### config.mk
export PLATFORM = ihp-sg13g2
export DESIGN_NAME = retire_trace_flat
export DESIGN_NICKNAME = d
export VERILOG_FILES = /design/src/rtl/retire_trace_if.sv /design/src/rtl/retire_trace.sv /design/src/flat_wrapper.sv
export SDC_FILE = /design/constraint.sdc
export NUM_CORES = 1
export LEC_CHECK = 0
export BUFFER_PORTS_ARGS = -buffer_cell sg13g2_buf_2
export CORE_MARGIN = 18
export CORE_UTILIZATION = 40
export DETAILED_ROUTE_END_ITERATION = 16
export SETUP_SLACK_MARGIN = 0.15
export SLEW_MARGIN = 5
export SYNTH_ARGS = -nofsm -noshare
export SYNTH_HDL_FRONTEND = slang
export SYNTH_SLANG_ARGS = --single-unit
### constraint.sdc
create_clock -name clk -period 4.85 [get_ports clk]
set_clock_uncertainty 0.1 [all_clocks]
set_input_delay 0.7275 -clock clk [delete_from_list [all_inputs] [get_ports clk]]
set_output_delay 0.7275 -clock clk [all_outputs]
set_load 0.02 [all_outputs]
### src/rtl/retire_trace_if.sv
// Retire-trace bus: the write-back capture port and the trace consumer port.
// The slave modport is the trace unit; the master modport is its environment.
interface retire_trace_if;
    logic        wb_valid_i;
    logic [31:0] wb_pc_i;
    logic [31:0] wb_insn_i;
    logic        wb_we_i;
    logic [4:0]  wb_dst_i;
    logic [31:0] wb_r_i;
    logic        trc_ready_i;
    logic        trc_valid_o;
    logic [31:0] trc_order_o;
    logic [31:0] trc_pc_o;
    logic [31:0] trc_insn_o;
    logic        trc_we_o;
    logic [4:0]  trc_dst_o;
    logic [31:0] trc_r_o;

    // Handshake: the head entry transfers on every rising edge where
    // trc_valid_o && trc_ready_i; while valid and not ready the trc_* outputs hold.
    modport slave (
        input  wb_valid_i, wb_pc_i, wb_insn_i, wb_we_i, wb_dst_i, wb_r_i, trc_ready_i,
        output trc_valid_o, trc_order_o, trc_pc_o, trc_insn_o, trc_we_o, trc_dst_o, trc_r_o
    );
    modport master (
        output wb_valid_i, wb_pc_i, wb_insn_i, wb_we_i, wb_dst_i, wb_r_i, trc_ready_i,
        input  trc_valid_o, trc_order_o, trc_pc_o, trc_insn_o, trc_we_o, trc_dst_o, trc_r_o
    );
endinterface

### src/rtl/retire_trace.sv
// Retire trace FIFO: captures every retiring instruction with a sequence number, drops on full.
// Optional macro RETIRE_TRACE_X0_MASK_EN: writes to x0 are recorded as we=0, r=0.
module retire_trace #(
    parameter int DEPTH  = 8,
    parameter int DROP_W = 16
) (
    input  logic                     clk,
    input  logic                     rst_n,
    retire_trace_if.slave            bus,
    input  logic                     clr_i,
    output logic [$clog2(DEPTH):0]   count_o,
    output logic                     overflow_o,
    output logic [DROP_W-1:0]        drop_cnt_o
);
    localparam int AW = $clog2(DEPTH);

    typedef struct packed {
        logic [31:0] order;
        logic [31:0] pc;
        logic [31:0] insn;
        logic        we;
        logic [4:0]  dst;
        logic [31:0] r;
    } entry_t;

    entry_t            mem_q [DEPTH];
    logic [AW-1:0]     wr_ptr_q, wr_ptr_d;
    logic [AW-1:0]     rd_ptr_q, rd_ptr_d;
    logic [AW:0]       count_q, count_d;
    logic [31:0]       order_q, order_d;
    logic              overflow_q, overflow_d;
    logic [DROP_W-1:0] drop_q, drop_d;

    logic   full, push, pop, drop;
    entry_t wr_entry, head;

    assign full = (count_q == (AW+1)'(DEPTH));
    assign pop  = (count_q != '0) && bus.trc_ready_i;
    // A full FIFO still accepts a retire when the head leaves in the same cycle.
    assign push = bus.wb_valid_i && (!full || pop);
    assign drop = bus.wb_valid_i && full && !pop;

    always_comb begin
        wr_entry.order = order_q;
        wr_entry.pc    = bus.wb_pc_i;
        wr_entry.insn  = bus.wb_insn_i;
        wr_entry.dst   = bus.wb_dst_i;
`ifdef RETIRE_TRACE_X0_MASK_EN
        wr_entry.we    = bus.wb_we_i && (bus.wb_dst_i != 5'd0);
        wr_entry.r     = (bus.wb_dst_i == 5'd0) ? 32'd0 : bus.wb_r_i;
`else
        wr_entry.we    = bus.wb_we_i;
        wr_entry.r     = bus.wb_r_i;
`endif
    end

    always_comb begin
        wr_ptr_d   = wr_ptr_q;
        rd_ptr_d   = rd_ptr_q;
        count_d    = count_q;
        order_d    = order_q;
        overflow_d = overflow_q;
        drop_d     = drop_q;
        if (push) wr_ptr_d = wr_ptr_q + AW'(1);
        if (pop)  rd_ptr_d = rd_ptr_q + AW'(1);
        if (push && !pop) count_d = count_q + (AW+1)'(1);
        if (pop && !push) count_d = count_q - (AW+1)'(1);
        if (bus.wb_valid_i) order_d = order_q + 32'd1;
        // A drop in the clearing cycle is the first event of the new window.
        if (clr_i) begin
            overflow_d = drop;
            drop_d     = drop ? DROP_W'(1) : '0;
        end else if (drop) begin
            overflow_d = 1'b1;
            if (!(&drop_q)) drop_d = drop_q + DROP_W'(1);
        end
    end

    always_ff @(posedge clk or negedge rst_n) begin
        if (!rst_n) begin
            wr_ptr_q   <= '0;
            rd_ptr_q   <= '0;
            count_q    <= '0;
            order_q    <= '0;
            overflow_q <= 1'b0;
            drop_q     <= '0;
        end else begin
            wr_ptr_q   <= wr_ptr_d;
            rd_ptr_q   <= rd_ptr_d;
            count_q    <= count_d;
            order_q    <= order_d;
            overflow_q <= overflow_d;
            drop_q     <= drop_d;
        end
    end

    always_ff @(posedge clk) begin
        if (push) mem_q[wr_ptr_q] <= wr_entry;
    end

    // Outputs read zero while empty, which also gives the reset values.
    assign head            = mem_q[rd_ptr_q];
    assign bus.trc_valid_o = (count_q != '0);
    assign bus.trc_order_o = bus.trc_valid_o ? head.order : 32'd0;
    assign bus.trc_pc_o    = bus.trc_valid_o ? head.pc    : 32'd0;
    assign bus.trc_insn_o  = bus.trc_valid_o ? head.insn  : 32'd0;
    assign bus.trc_we_o    = bus.trc_valid_o && head.we;
    assign bus.trc_dst_o   = bus.trc_valid_o ? head.dst   : 5'd0;
    assign bus.trc_r_o     = bus.trc_valid_o ? head.r     : 32'd0;

    assign count_o    = count_q;
    assign overflow_o = overflow_q;
    assign drop_cnt_o = drop_q;
endmodule

### src/flat_wrapper.sv
// flat-port wrapper written by rule: the top's interface ports become plain ports
module retire_trace_flat 
#(
    parameter int DEPTH  = 8,
    parameter int DROP_W = 16
)
  (clk, rst_n, clr_i, count_o, overflow_o, drop_cnt_o, bus_wb_valid_i, bus_wb_pc_i, bus_wb_insn_i, bus_wb_we_i, bus_wb_dst_i, bus_wb_r_i, bus_trc_ready_i, bus_trc_valid_o, bus_trc_order_o, bus_trc_pc_o, bus_trc_insn_o, bus_trc_we_o, bus_trc_dst_o, bus_trc_r_o);
  retire_trace_if bus_i ();
  input  logic clk;
  input  logic rst_n;
  input  logic clr_i;
  output logic [$clog2(DEPTH):0] count_o;
  output logic overflow_o;
  output logic [DROP_W-1:0] drop_cnt_o;
  input wire logic [$bits(bus_i.wb_valid_i)-1:0] bus_wb_valid_i;
  input wire logic [$bits(bus_i.wb_pc_i)-1:0] bus_wb_pc_i;
  input wire logic [$bits(bus_i.wb_insn_i)-1:0] bus_wb_insn_i;
  input wire logic [$bits(bus_i.wb_we_i)-1:0] bus_wb_we_i;
  input wire logic [$bits(bus_i.wb_dst_i)-1:0] bus_wb_dst_i;
  input wire logic [$bits(bus_i.wb_r_i)-1:0] bus_wb_r_i;
  input wire logic [$bits(bus_i.trc_ready_i)-1:0] bus_trc_ready_i;
  output wire logic [$bits(bus_i.trc_valid_o)-1:0] bus_trc_valid_o;
  output wire logic [$bits(bus_i.trc_order_o)-1:0] bus_trc_order_o;
  output wire logic [$bits(bus_i.trc_pc_o)-1:0] bus_trc_pc_o;
  output wire logic [$bits(bus_i.trc_insn_o)-1:0] bus_trc_insn_o;
  output wire logic [$bits(bus_i.trc_we_o)-1:0] bus_trc_we_o;
  output wire logic [$bits(bus_i.trc_dst_o)-1:0] bus_trc_dst_o;
  output wire logic [$bits(bus_i.trc_r_o)-1:0] bus_trc_r_o;
  assign bus_i.wb_valid_i = bus_wb_valid_i;
  assign bus_i.wb_pc_i = bus_wb_pc_i;
  assign bus_i.wb_insn_i = bus_wb_insn_i;
  assign bus_i.wb_we_i = bus_wb_we_i;
  assign bus_i.wb_dst_i = bus_wb_dst_i;
  assign bus_i.wb_r_i = bus_wb_r_i;
  assign bus_i.trc_ready_i = bus_trc_ready_i;
  assign bus_trc_valid_o = bus_i.trc_valid_o;
  assign bus_trc_order_o = bus_i.trc_order_o;
  assign bus_trc_pc_o = bus_i.trc_pc_o;
  assign bus_trc_insn_o = bus_i.trc_insn_o;
  assign bus_trc_we_o = bus_i.trc_we_o;
  assign bus_trc_dst_o = bus_i.trc_dst_o;
  assign bus_trc_r_o = bus_i.trc_r_o;
  retire_trace #(.DEPTH(DEPTH), .DROP_W(DROP_W)) u_core (.clk(clk), .rst_n(rst_n), .bus(bus_i), .clr_i(clr_i), .count_o(count_o), .overflow_o(overflow_o), .drop_cnt_o(drop_cnt_o));
endmodule
After elaboration in Yosys (flattened, before gate mapping)
Memory sizes are Yosys's and may differ from the RTL's.
Index checks and enable logic that the tools add are counted.
{"block": "totals", "register_bits": 59, "mem_bits_rw": 1072, "inputBits": 107, "out_inout_bits": 156, "word_cells": 46, "mem_count": 1}
{"memory": "u_core.mem_q", "depth": 8, "word_bits": 134, "rd": 1, "rd_clocked_by_memory_dff": 0, "write_ports": 1, "line_no": "retire_trace.sv:26", "source": "entry_t mem_q [DEPTH];"}
{"block": "op_classes", "add_sub_neg": 6, "n_eq_ne": 2, "muxes": 15, "n_reduce_logical": 16}
{"operator": "$mux W32", "n": 4}
{"operator": "$mux W16", "n": 3}
{"operator": "$add A32 B1 Y32 const B", "n": 1}
{"operator": "$add A16 B1 Y16 const B", "n": 1}
{"operator": "$reduce_and A16 Y1", "n": 1}
{"operator": "$mux W4", "n": 2}
{"operator": "$logic_and A1 B1 Y1", "n": 7}
{"operator": "$add A3 B1 Y3 const B", "n": 2}
{"operator": "$mux W1", "n": 5}
{"operator": "$mux W5", "n": 1}
{"operator": "$add A4 B1 Y4 const B", "n": 1}
{"operator": "$eq A4 B4 Y1 const B", "n": 1}
{"operator": "$reduce_bool A2 Y1", "n": 2}
{"operator": "$reduce_bool A4 Y1", "n": 1}
{"operator": "$sub A4 B1 Y4 const B", "n": 1}
{"operator": "$logic_not A1 Y1", "n": 3}
{"operator": "$ne A2 B2 Y1 const B", "n": 1}
{"operator": "$reduce_and A2 Y1", "n": 1}
{"operator": "$logic_or A1 B1 Y1", "n": 1}

Longest topological paths before layout
Gate-level depths: netlist of the first run.
{"block": "depth", "word_depth": 7, "ltp_mapped": 11, "ltp_nobuf": 6}

Worst setup path after synthesis of the first run
Ideal clock, no wire load.
{"block": "synth_timing", "kind": "input to register", "start": "in bus_trc_ready_i", "end": "mem u_core.mem_q[0][10] (netlist name)", "setup_time_ns": 0.118, "t_arrival_ns": 1.675, "required_time_ns": 4.632, "slack_ns": 2.957, "stages": 9, "path_buffers": 5, "path_cell_list": "buf_4 > inv_1 > a21o_2 > buf_8 > or4_2 > buf_8 > buf_16 > buf_16 > mux2_1"}
{"block": "synth_via", "elab_chain_cells": 5}
{"element": "start: declaration", "line_no": "flat_wrapper.sv:21", "source": "input wire logic [$bits(bus_i.trc_ready_i)-1:0] bus_trc_ready_i;"}
{"element": "$logic_and A1 B1 Y1", "line_no": "retire_trace.sv:38", "source": "assign pop = (count_q != '0) && bus.trc_ready_i;"}
{"element": "$logic_or A1 B1 Y1", "line_no": "retire_trace.sv:40", "source": "assign push = bus.wb_valid_i && (!full || pop);"}
{"element": "$logic_and A1 B1 Y1", "line_no": "retire_trace.sv:40"}
{"element": "$mux W1", "line_no": "retire_trace.sv:98", "source": "if (push) mem_q[wr_ptr_q] <= wr_entry;"}
{"element": "$mux W1 (not written as such)", "line_no": "retire_trace.sv:98"}
{"element": "end: declaration", "line_no": "retire_trace.sv:26"}
Every way passes these cells.

Worst setup path in the final report of the first run
{"block": "layout_timing", "start": "reg u_core.count_q[0], in the netlist u_core.count_o[0]", "end": "out bus_trc_dst_o[0]"}
{"block": "layout_via", "elab_chain_cells": 2}
{"element": "start: declaration", "line_no": "retire_trace.sv:29", "source": "logic [AW:0] count_q, count_d;"}
{"element": "start signal: assignment", "line_no": "retire_trace.sv:90", "source": "count_q <= count_d;"}
{"element": "$reduce_bool A4 Y1", "line_no": "retire_trace.sv:103", "source": "assign bus.trc_valid_o = (count_q != '0);"}
{"element": "$mux W5", "line_no": "retire_trace.sv:108", "source": "assign bus.trc_dst_o = bus.trc_valid_o ? head.dst : 5'd0;"}
{"element": "end: declaration", "line_no": "flat_wrapper.sv:27", "source": "output wire logic [$bits(bus_i.trc_dst_o)-1:0] bus_trc_dst_o;"}
Every way passes these cells.

==> impl_metrics.csv, run 1 <==
group,metric,value,unit
drt,wirelength,168000,µm
worst_setup_path,required,4.02,ns
worst_setup_path,worstPathMaxFanout,8,
power,p_sw,8.71,mW
final_layout,fin_cells,5010,
power,vdd_ir_drop_max,4.47,mV
floorplan,dieHeight,533,µm
grt,grt_max_degree,17,
grt,grt_pass1_vias,32800,
worst_hold_path,hp-class,"flip-flop to flip-flop",
power,p_int,30.1,mW
logic_synthesis,yosysWarnings,1,
power,p_per_area,343,nW/µm²
power,leakage,9150,nW
clock_tree,clock_tree.buffer_depth,4,
sta,slew_viol_final,0,
logic_synthesis,synth_area_leaders,"dfrbpq_1 (56%), mux2_1 (20%), mux4_1 (10%), buf_16 (5.2%), buf_1 (1.6%)",
worst_setup_path,critPathArrivalTime,2.71,ns
final_layout,nets,5104,
drt,wl_metal4,706,µm
outcome,status,"finished with violations",
clock_tree,clk_latency,0.43,ns
outcome,violations,"fanout limit",
drt,ant_nets,0,
place,dp.cells,4804,
sta,hold_viol,0,
final_layout,fin_util,0.460,
grt,grtUsageTotal,0.0753,
drt,drt-initial-drc-count,1015,
sta,grt_setup_unrepaired,"no",
clock_tree,cts_tree,"done",
place,port_buffers,262,
final_layout,fillers,13400,
grt,overflow,0,
floorplan,tap_cells,0,
final_layout,stdcell_area,113000,µm²
sta,whs,0.179,ns
floorplan,coreArea,246000,µm²
logic_synthesis,synth_top_area_share,0.561,
clock_tree,cts_resized,0,
power,power,38.8,mW
clock_tree,cts.clk_slew.worst_paths,0.03,ns
final_layout,drive_gt1_frac,0.100,
power,clockPowerShare,0.236,
logic_synthesis,ys_ff_latch,1131,
logic_synthesis,seq_area_frac_synth,0.561,
place,postPlaceCellArea,104000,µm²
place,gp_congestion,0.497,
final_layout,layout_common_cells,"dfrbpq_1 (1131), mux2_1 (1078), tiehi (1072), buf_1 (364), buf_2 (281)",
sta,tightest_slew,0.714,ns
drt,drtPass1Iterations,4,
power,combPwrFrac,0.274,
sta,period_needed,3.54,ns
floorplan,start_util,0.402,
worst_setup_path,critPathKind,"flip-flop to output pin",
final_layout,layout_commonest_cell,"dfrbpq_1",
power,p_sw_frac,0.224,
job,drv_cap,0,
logic_synthesis,synth_area_per_cell,28.1,µm²
sta,period_share,0.730,
drt,wl_metal2,86300,µm
floorplan,ios,263,
logic_synthesis,synth_top_area_cell,"dfrbpq_1",
final_layout,diodes,0,
grt,grt_pass1_wl,253000,µm
clock_tree,cts_setup_buffers,0,
clock_tree,cts_buffers,191,
logic_synthesis,syn-instance-count,3512,
floorplan,num_rows,131,
clock_tree,htree_num_levels,5,
logic_synthesis,synth_area,98800,µm²
floorplan,dieArea,284000,µm²
clock_tree,cts_hold_buf,0,
sta,fanout_violations,1,
sta,finalSetupTns,0,ns
drt,drc_errors,0,
clock_tree,cts_root_buf,"buf_16",
drt,post_drt_wl_per_cell,33.6,µm
place,place_ws,1.57,ns
worst_setup_path,worstSetupEndpointType,"output pin",
logic_synthesis,synth_cell_types,36,
sta,setup_violations,0,
sta,max_freq,282,MHz
final_layout,syn_to_final_growth,14.5,%
sta,max-slew-margin-rel,0.715,
worst_setup_path,cp-start-kind,"flip-flop",
drt,num_vias,29200,
sta,fin_ws,1.31,ns
drt,vias_per_cell,5.83,
grt,grt_antenna_before_repair,1,
clock_tree,clock-sinks,1131,
place,dp_hpwl,124000,µm
floorplan,dieWidth,533,µm
drt,routed-wl-metal3,81300,µm
power,p_seq_frac,0.490,
[layout make-up]
cell class | count | area [µm²] | area share
flip-flops and latches | 1131 | 55400 | 0.490
multi-input cells | 1942 | 35300 | 0.312
clock buffers | 206 | 9340 | 0.0826
tie cells | 1072 | 7780 | 0.0688
repair buffers | 648 | 5230 | 0.0463
inverters | 11 | 59.9 | 0.000529
[worst max-delay path: stages (launching register included)]
cell,delay [ns]
dfrbpq_1,0.26
nor3_2,0.18
nor2b_1,0.61
buf_1,0.38
buf_1,0.28
buf_1,0.28
a21oi_1,0.16
buf_2,0.14
[state kept, by name, summed over array words and instances, names as in the netlist]
signal	flops
u_core.overflow_o	1
u_core.wr_ptr_q	3
u_core.drop_cnt_o	16
u_core.order_q	32
u_core.count_o	4
u_core.mem_q	1072
u_core.rd_ptr_q	3
[logic make-up (layout without fill, tap and decap cells)]
group / Yosys count / after routing / synth area share
AO/OA/AOI/OAI: 158 / 158 / 0.0147
XOR/XNOR: 45 / 45 / 0.00661
buffers and inverters: 438 / 865 / 0.0816
flip-flops: 1131 / 1131 / 0.561
multiplexers: 1346 / 1346 / 0.301
other: 1 / 1072 / 0.0000735
AND/OR/NAND/NOR: 393 / 393 / 0.0348
[path summary, 6_finish.rpt]
check / start / endpoint / slack (ns) / cells after the start
hold / removal: u_core.order_q[31]$_DFFE_PN0P_ / u_core.order_q[31]$_DFFE_PN0P_ / 0.18 / 1
hold reg to reg: u_core.order_q[31]$_DFFE_PN0P_ / u_core.order_q[31]$_DFFE_PN0P_ / 0.18 / 1
setup reg to reg: u_core.count_o[0]$_DFFE_PN0P_ / u_core.mem_q[1][66]$_DFFE_PP_ / 2.35 / 8
setup / recovery: u_core.count_o[0]$_DFFE_PN0P_ / bus_trc_dst_o[0] / 1.31 / 7
min in group asynchronous: rst_n / u_core.overflow_o$_DFFE_PN0P_ / 0.45 / 1
max in group asynchronous: rst_n / u_core.rd_ptr_q[2]$_DFFE_PN0P_ / 3.08 / 5
[power by group through the flow]
stage	clock, mW	combinational (mW)	sequential, mW
after floorplan	0	9.02	18.6
after global placement	0	10.7	19.1
after detailed placement	0	10.8	19.2
after CTS	9.25	10.8	19.1
after global routing	9.61	11.5	19.4
final	9.16	10.6	19.0
[layer usage]
metal / up-vias / GRT usage / part of all wire
Metal5: - / 0 / 0.000089
Metal4: 2 / 0 / 0.0042
Metal3: 110 / 0.133 / 0.48
Metal2: 13400 / 0.171 / 0.51
Metal1: 15700 / - / -
[synthesized netlist by cell type, drive strengths merged]
library cell / count
nor2: 18
nand2: 150
and3: 5
a22oi: 3
xor2: 15
mux2: 1078
tiehi: 1
nor3: 10
or3: 2
nand2b: 136
nand3b: 2
inv: 11
and2: 8
xnor2: 30
a21o: 1
nand3: 22
and4: 8
mux4: 268
buf: 427
a21oi: 148
nor2b: 10
nand4: 15
or2: 1
nor4: 4
dfrbpq: 1131
or4: 2
o21ai: 6
Note: power is estimated with default switching activity, not from simulation.
==> run 2: changes to the inputs <==
--- a/config.mk
+++ b/config.mk
@@ -5,6 +5,7 @@
 export SDC_FILE = /design/constraint.sdc
 export NUM_CORES = 1
 export LEC_CHECK = 0
+export ABC_AREA = 1
 export BUFFER_PORTS_ARGS = -buffer_cell sg13g2_buf_2
 export CORE_MARGIN = 18
 export CORE_UTILIZATION = 40
==> constraint.sdc (replaced) <==
create_clock -name clk -period 3.2 [get_ports clk]
set_clock_uncertainty 0.1 [all_clocks]
set_input_delay 0.48 -clock clk [delete_from_list [all_inputs] [get_ports clk]]
set_output_delay 0.48 -clock clk [all_outputs]
set_load 0.02 [all_outputs]
==> run 2 against run 1 <==
Effect of this change:
- the flow still finishes with violations (fanout limit)
- setup slack worse by 0.85 ns
- clock power is 52% higher
- synthesized area is 3.9% lower
- critical endpoint is now bus_trc_r_o[0]
==> impl_metrics.csv, run 2 <==
group,metric,value,unit
floorplan,dieWidth,523,µm
sta,tightest_slew,0.546,ns
place,gp_congestion,0.481,
worst_setup_path,worstPathMaxFanout,8,
place,place_ws,0.643,ns
sta,hold_viol,0,
worst_setup_path,cp-start-kind,"flip-flop",
drt,wirelength,199000,µm
outcome,status,"finished with violations",
drt,drt-initial-drc-count,1899,
final_layout,stdcell_area,116000,µm²
logic_synthesis,synth_cell_types,29,
worst_hold_path,hp-class,"input port to flip-flop",
sta,slew_viol_final,0,
clock_tree,cts_setup_buffers,0,
worst_setup_path,worstSetupEndpointType,"output pin",
final_layout,diodes,0,
floorplan,dieArea,274000,µm²
final_layout,layout_common_cells,"nand2_1 (1210), dfrbpq_1 (1131), o21ai_1 (1081), tiehi (1072), buf_1 (674)",
sta,whs,0.149,ns
grt,overflow,0,
logic_synthesis,synth_most_common_cell,"nand2_1",
worst_setup_path,critPathKind,"flip-flop to output pin",
logic_synthesis,synth_top_area_share,0.583,
logic_synthesis,ys_ff_latch,1131,
logic_synthesis,synth_area_per_cell,16.7,µm²
floorplan,tap_cells,0,
final_layout,syn_to_final_growth,22.1,%
sta,grt_setup_unrepaired,"yes",
clock_tree,clk_latency,0.43,ns
grt,grtUsageTotal,0.0920,
final_layout,largest_register_ff_count,1072,
worst_setup_path,critPathArrivalTime,2.17,ns
sta,max_freq,364,MHz
job,drv_cap,0,
logic_synthesis,synthFlopType,"dfrbpq_1",
sta,setup_violations,0,
grt,grt_pass1_wl,305000,µm
sta,period_needed,2.75,ns
drt,drtPass1Iterations,5,
drt,vias_per_cell,5.69,
clock_tree,clock_tree.buffer_depth,4,
sta,period_share,0.858,
floorplan,start_util,0.403,
sta,finalSetupTns,0,ns
grt,grt_max_degree,17,
grt,grt_pass1_vias,44000,
outcome,violations,"fanout limit",
drt,drc_errors,0,
place,port_buffers,262,
clock_tree,cts_tree,"done",
floorplan,dieHeight,523,µm
sta,fin_ws,0.455,ns
clock_tree,clock-sinks,1131,
worst_setup_path,required,2.62,ns
logic_synthesis,synth_area,95000,µm²
floorplan,num_rows,128,
logic_synthesis,syn-instance-count,5685,
clock_tree,cts_root_buf,"buf_16",
final_layout,layout_commonest_cell,"nand2_1",
power,power,58.8,mW
power,vdd_ir_drop_max,16.7,mV
drt,ant_nets,0,
sta,max-slew-margin-rel,0.782,
power,p_per_area,507,nW/µm²
drt,num_vias,42700,
logic_synthesis,synth_area_leaders,"dfrbpq_1 (58%), o21ai_1 (10%), nand2_1 (9.2%), nand3_1 (5.2%), nand2b_1 (5.2%)",
logic_synthesis,synth_common_cells,"nand2_1 (1210), dfrbpq_1 (1131), o21ai_1 (1081)",
clock_tree,cts_buffers,191,
power,leakage,8130,nW
place,postPlaceCellArea,107000,µm²
grt,grt_antenna_before_repair,0,
clock_tree,cts.clk_slew.worst_paths,0.03,ns
clock_tree,htree_num_levels,5,
drt,post_drt_wl_per_cell,26.5,µm
final_layout,regMostFlops,"u_core.mem_q",
logic_synthesis,yosysWarnings,1,
floorplan,ios,263,
final_layout,drive_gt1_frac,0.0751,
logic_synthesis,synth_top_area_cell,"dfrbpq_1",
logic_synthesis,seq_area_frac_synth,0.583,
sta,fanout_violations,1,
floorplan,coreArea,235000,µm²
final_layout,nets,7594,
place,dp_hpwl,150000,µm
-- run 2: cell types whose count changed in the layout (fill, tap and decap cells not counted), moves of 268 or more --
cell	before	now
buf_1	364	674
mux2_1	1078	0
mux4_1	268	0
nand2_1	150	1210
nand2b_1	136	541
nand3_1	22	548
o21ai_1	6	1081
-- run 2: final timing paths --
check / startpoint / endpoint / slack [ns] / cells past startpoint
max: u_core.rd_ptr_q[1]$_DFFE_PN0P_ / bus_trc_r_o[0] / 0.45 / 10
min: bus_wb_valid_i / u_core.order_q[0]$_DFFE_PN0P_ / 0.15 / 2
max reg2reg: u_core.count_o[1]$_DFFE_PN0P_ / u_core.mem_q[4][93]$_DFFE_PP_ / 0.94 / 14
min reg2reg: u_core.order_q[30]$_DFFE_PN0P_ / u_core.order_q[30]$_DFFE_PN0P_ / 0.18 / 1
max in group asynchronous: rst_n / u_core.order_q[24]$_DFFE_PN0P_ / 1.90 / 4
min in group asynchronous: rst_n / u_core.drop_cnt_o[13]$_DFFE_PN0P_ / 0.22 / 1
-- run 2: power breakdown --
group	switching [mW]	internal, mW	total (mW)
Clock	4.52	9.36	13.9
Combinational	9.90	6.38	16.3
Sequential	1.82	26.8	28.6
Total	16.2	42.6	58.8
-- run 2: final cells by class --
| class | instances | area [µm²] |
|---|---|---|
| fillers | 13600 | 120000 |
| flip-flops and latches | 1131 | 55400 |
| multi-input cells | 3917 | 34300 |
| clock buffers | 206 | 9340 |
| repair buffers | 1010 | 8190 |
| tie cells | 1072 | 7780 |
| inverters | 164 | 904 |
-- run 2: kinds of logic (layout without fill, tap and decap cells) --
family	after synthesis	count (layout)	synth area share
buffers and inverters	636	1380	0.0553
xor gates and xnor gates	32	32	0.00489
and+or+nand+nor	2515	2515	0.222
DFF	1131	1131	0.583
other	1	1072	0.0000764
AOI/OAI and AO/OA	1370	1370	0.134
-- run 2: critical path, cell delays in order (launching register included) --
cell and delay [ns]:
dfrbpq_1 0.18, inv_1 0.12, buf_1 0.18, buf_2 0.19, buf_1 0.19, buf_1 0.21, buf_1 0.23, nand3_1 0.12
nand3_1 0.06, and3_1 0.14, buf_2 0.11
-- run 2: per-stage QoR --
stage               cells  utilization
detailed placement   7293        0.453
CTS                  7500        0.492
global route         7500        0.492
finish               7500        0.492
global placement     7292        0.452
floorplan            6756            -
-- run 2: timing repair --
action | in CTS | in global routing
endpoints found under the hold margin | 1 | 0
hold buffers | 1 | 0
resized for setup | 1 | 10
setup endpoints to repair | 16 | 96
pin swaps | 0 | 0
-- run 2: routing by layer --
layer | GRT usage | wire length [µm] | up-vias
Metal3 | 0.160 | 93200 | 643
Metal1 | - | - | 22600
Metal2 | 0.212 | 101000 | 19500
Metal4 | 0.000362 | 4140 | 6
Metal5 | 0 | 30 | -
==> run 3: changes to the inputs <==
--- a/config.mk
+++ b/config.mk
@@ -5,10 +5,9 @@
 export SDC_FILE = /design/constraint.sdc
 export NUM_CORES = 1
 export LEC_CHECK = 0
-export ABC_AREA = 1
 export BUFFER_PORTS_ARGS = -buffer_cell sg13g2_buf_2
 export CORE_MARGIN = 18
-export CORE_UTILIZATION = 40
+export CORE_UTILIZATION = 35
 export DETAILED_ROUTE_END_ITERATION = 16
 export SETUP_SLACK_MARGIN = 0.15
 export SLEW_MARGIN = 5
==> run 3 against run 2 <==
Effect of this change:
- the flow still finishes with violations (fanout limit)
- register-to-register slack worse by 0.04 ns
- clock power hardly changed
- critical path depth is 3 lower
- setup slack better by 0.033 ns
- power is 0.54% higher
- count of clock-buffer cells in the layout is 1 lower
- routed wire length is 13% lower
- global-route usage is 2.3 points lower
- design area is 1.1% lower
==> impl_metrics.csv, run 3 (synthesized netlist as in run 1, its figures left out) <==
group,metric,value,unit
final_layout,diodes,0,
final_layout,nets,5199,
worst_setup_path,cp_cell_sequence,"buf_2 -> buf_1 -> buf_1 -> mux4_1 -> nand2_1 -> a21oi_1 -> buf_2",
floorplan,dieHeight,567,µm
power,vdd_ir_drop_max,10.5,mV
sta,slew_viol_final,0,
clock_tree,cts_tree,"done",
floorplan,dieArea,322000,µm²
sta,tightest_slew,0.611,ns
power,power,59.1,mW
final_layout,largest_register_ff_count,1072,
worst_setup_path,reg2reg_slack,0.90,ns
power,p_seq_frac,0.489,
drt,vias_per_cell,5.76,
sta,fin_ws,0.488,ns
grt,grtUsageTotal,0.0688,
worst_setup_path,critPathArrivalTime,2.13,ns
clock_tree,cts_setup_buffers,0,
final_layout,regMostFlops,"u_core.mem_q",
clock_tree,cts_root_buf,"buf_16",
clock_tree,cts_buffers,191,
sta,period_share,0.848,
place,postPlaceCellArea,105000,µm²
sta,period_needed,2.71,ns
worst_setup_path,required,2.62,ns
place,dp_hpwl,128000,µm
worst_setup_path,worstSetupEndpointType,"output pin",
worst_setup_path,cp-start-kind,"flip-flop",
final_layout,stdcell_area,115000,µm²
floorplan,num_rows,140,
floorplan,ios,263,
floorplan,dieWidth,567,µm
floorplan,coreArea,281000,µm²
final_layout,layout_common_cells,"dfrbpq_1 (1130), mux2_1 (1078), tiehi (1072), buf_1 (329), buf_2 (326)",
power,leakage,11300,nW
grt,grt_max_degree,17,
sta,grt_setup_unrepaired,"no",
final_layout,multiInputGateArea,35300,µm²
worst_setup_path,r2r-start,"u_core.count_o[0]$_DFFE_PN0P_",
power,clockPowerShare,0.234,
sta,max-slew-margin-rel,0.756,
clock_tree,clock-sinks,1131,
job,drv_cap,0,
clock_tree,clk_latency,0.45,ns
outcome,violations,"fanout limit",
worst_hold_path,hp-class,"flip-flop to flip-flop",
drt,num_vias,29400,
sta,finalSetupTns,0,ns
floorplan,tap_cells,0,
power,p_int,45.8,mW
clock_tree,clock_tree.buffer_depth,4,
drt,drt-initial-drc-count,1108,
drt,drc_errors,0,
outcome,status,"finished with violations",
worst_setup_path,r2r-end,"u_core.mem_q[7][8]$_DFFE_PP_",
final_layout,layout_commonest_cell,"dfrbpq_1",
place,place_ws,0.712,ns
drt,drtPass1Iterations,5,
clock_tree,cts.clk_slew.worst_paths,0.02,ns
sta,max_freq,369,MHz
worst_setup_path,worstPathMaxFanout,8,
worst_setup_path,critPathKind,"flip-flop to output pin",
place,port_buffers,262,
floorplan,start_util,0.352,
clock_tree,htree_num_levels,5,
place,gp_congestion,0.492,
sta,fanout_violations,1,
power,p_per_area,515,nW/µm²
drt,wirelength,173000,µm
grt,grt_antenna_before_repair,1,
drt,post_drt_wl_per_cell,34.0,µm
place,dp.cells,4847,
worst_setup_path,slowest_stage,"dfrbpq_1",
final_layout,syn_to_final_growth,16.1,%
final_layout,register_area,55400,µm²
sta,setup_violations,0,
power,p_sw_frac,0.225,
worst_setup_path,critPathLaunch,"u_core.rd_ptr_q[1]$_DFFE_PN0P_",
final_layout,fin_cells,5106,
grt,overflow,0,
grt,grt_pass1_wl,260000,µm
final_layout,drive_gt1_frac,0.114,
sta,hold_viol,0,
grt,grt_pass1_vias,33400,
drt,ant_nets,0,
worst_setup_path,reg2regPathDepth,7,
power,p_sw,13.3,mW
worst_setup_path,slowest_delay,0.39,ns
power,combPwrFrac,0.277,
final_layout,fillers,16100,
worst_setup_path,crit_path_end,"bus_trc_order_o[18]",
run 3: cell count changes in the layout (fill, tap and decap cells not counted), sizes merged, moves of 319 or more:
| cell | previous run | this run |
|---|---|---|
| nand2b | 541 | 136 |
| mux2 | 0 | 1078 |
| buf | 1215 | 896 |
| o21ai | 1081 | 6 |
| nand2 | 1215 | 150 |
| nand3 | 548 | 22 |
run 3: layout make-up:
class | instances | share of cell area
Inverter | 11 | 0.000522
Multi-Input combinational cell | 1942 | 0.308
Clock inverter | 2 | 0.000142
Clock buffer | 205 | 0.0811
Sequential cell | 1131 | 0.483
Timing Repair Buffer | 743 | 0.0594
Tie cell | 1072 | 0.0678
run 3: how the worst min path moves through the flow:
stage          cells after the start                            from                        endpoint  slack, ns
4_1_cts                            2                 bus_wb_pc_i[30]  u_core.mem_q[2][100]$_DFFE_PP_      0.003
3_5_place_dp                       1  u_core.order_q[31]$_DFFE_PN0P_  u_core.order_q[31]$_DFFE_PN0P_       0.17
2_1_floorplan                      1  u_core.mem_q[1][100]$_DFFE_PP_  u_core.mem_q[1][100]$_DFFE_PP_       0.20
6_report                           1  u_core.order_q[31]$_DFFE_PN0P_  u_core.order_q[31]$_DFFE_PN0P_       0.17
3_3_place_gp                       1  u_core.order_q[31]$_DFFE_PN0P_  u_core.order_q[31]$_DFFE_PN0P_       0.17
5_1_grt                            2                  bus_wb_pc_i[2]   u_core.mem_q[0][72]$_DFFE_PP_     0.0006
run 3: power by group through the flow:
stage,clock network [mW],logic (mW),registers [mW]
floorplan,0,13.7,28.2
global placement,0,16.5,29.0
detailed placement,0,16.5,29.1
CTS,14.0,16.7,29.0
global route,14.6,17.8,29.4
finish,13.8,16.4,28.9
run 3: stage by stage:
stage / hold WS [ns] / util
2_1_floorplan: 0.199 / -
3_3_place_gp: 0.171 / 0.372
3_5_place_dp: 0.167 / 0.372
4_1_cts: 0.00263 / 0.407
5_1_grt: 0.000638 / 0.408
6_report: 0.175 / 0.408
run 3: repair_timing:
action / 4_1_cts / 5_1_grt
resized for setup: 0 / 2
hold buffers: 33 / 19
endpoints found under the setup margin: 0 / 27
endpoints found under the hold margin: 230 / 98
run 3: critical path, delay by kind of cell, from the launching register on:
family / cells / cell delay (ns)
DFF: 1 / 0.39
muxes: 1 / 0.14
buffers and inverters: 4 / 0.91
AOI/OAI and AO/OA: 1 / 0.20
and+or+nand+nor: 1 / 0.06
run 3: layer usage:
layer   up-vias  routed length, µm  GRT usage
Metal3      105              81400      0.120
Metal2    13400              91500      0.158
Metal1    15900                  -          -
Metal4        2                591          0
Metal5        -                 14          0
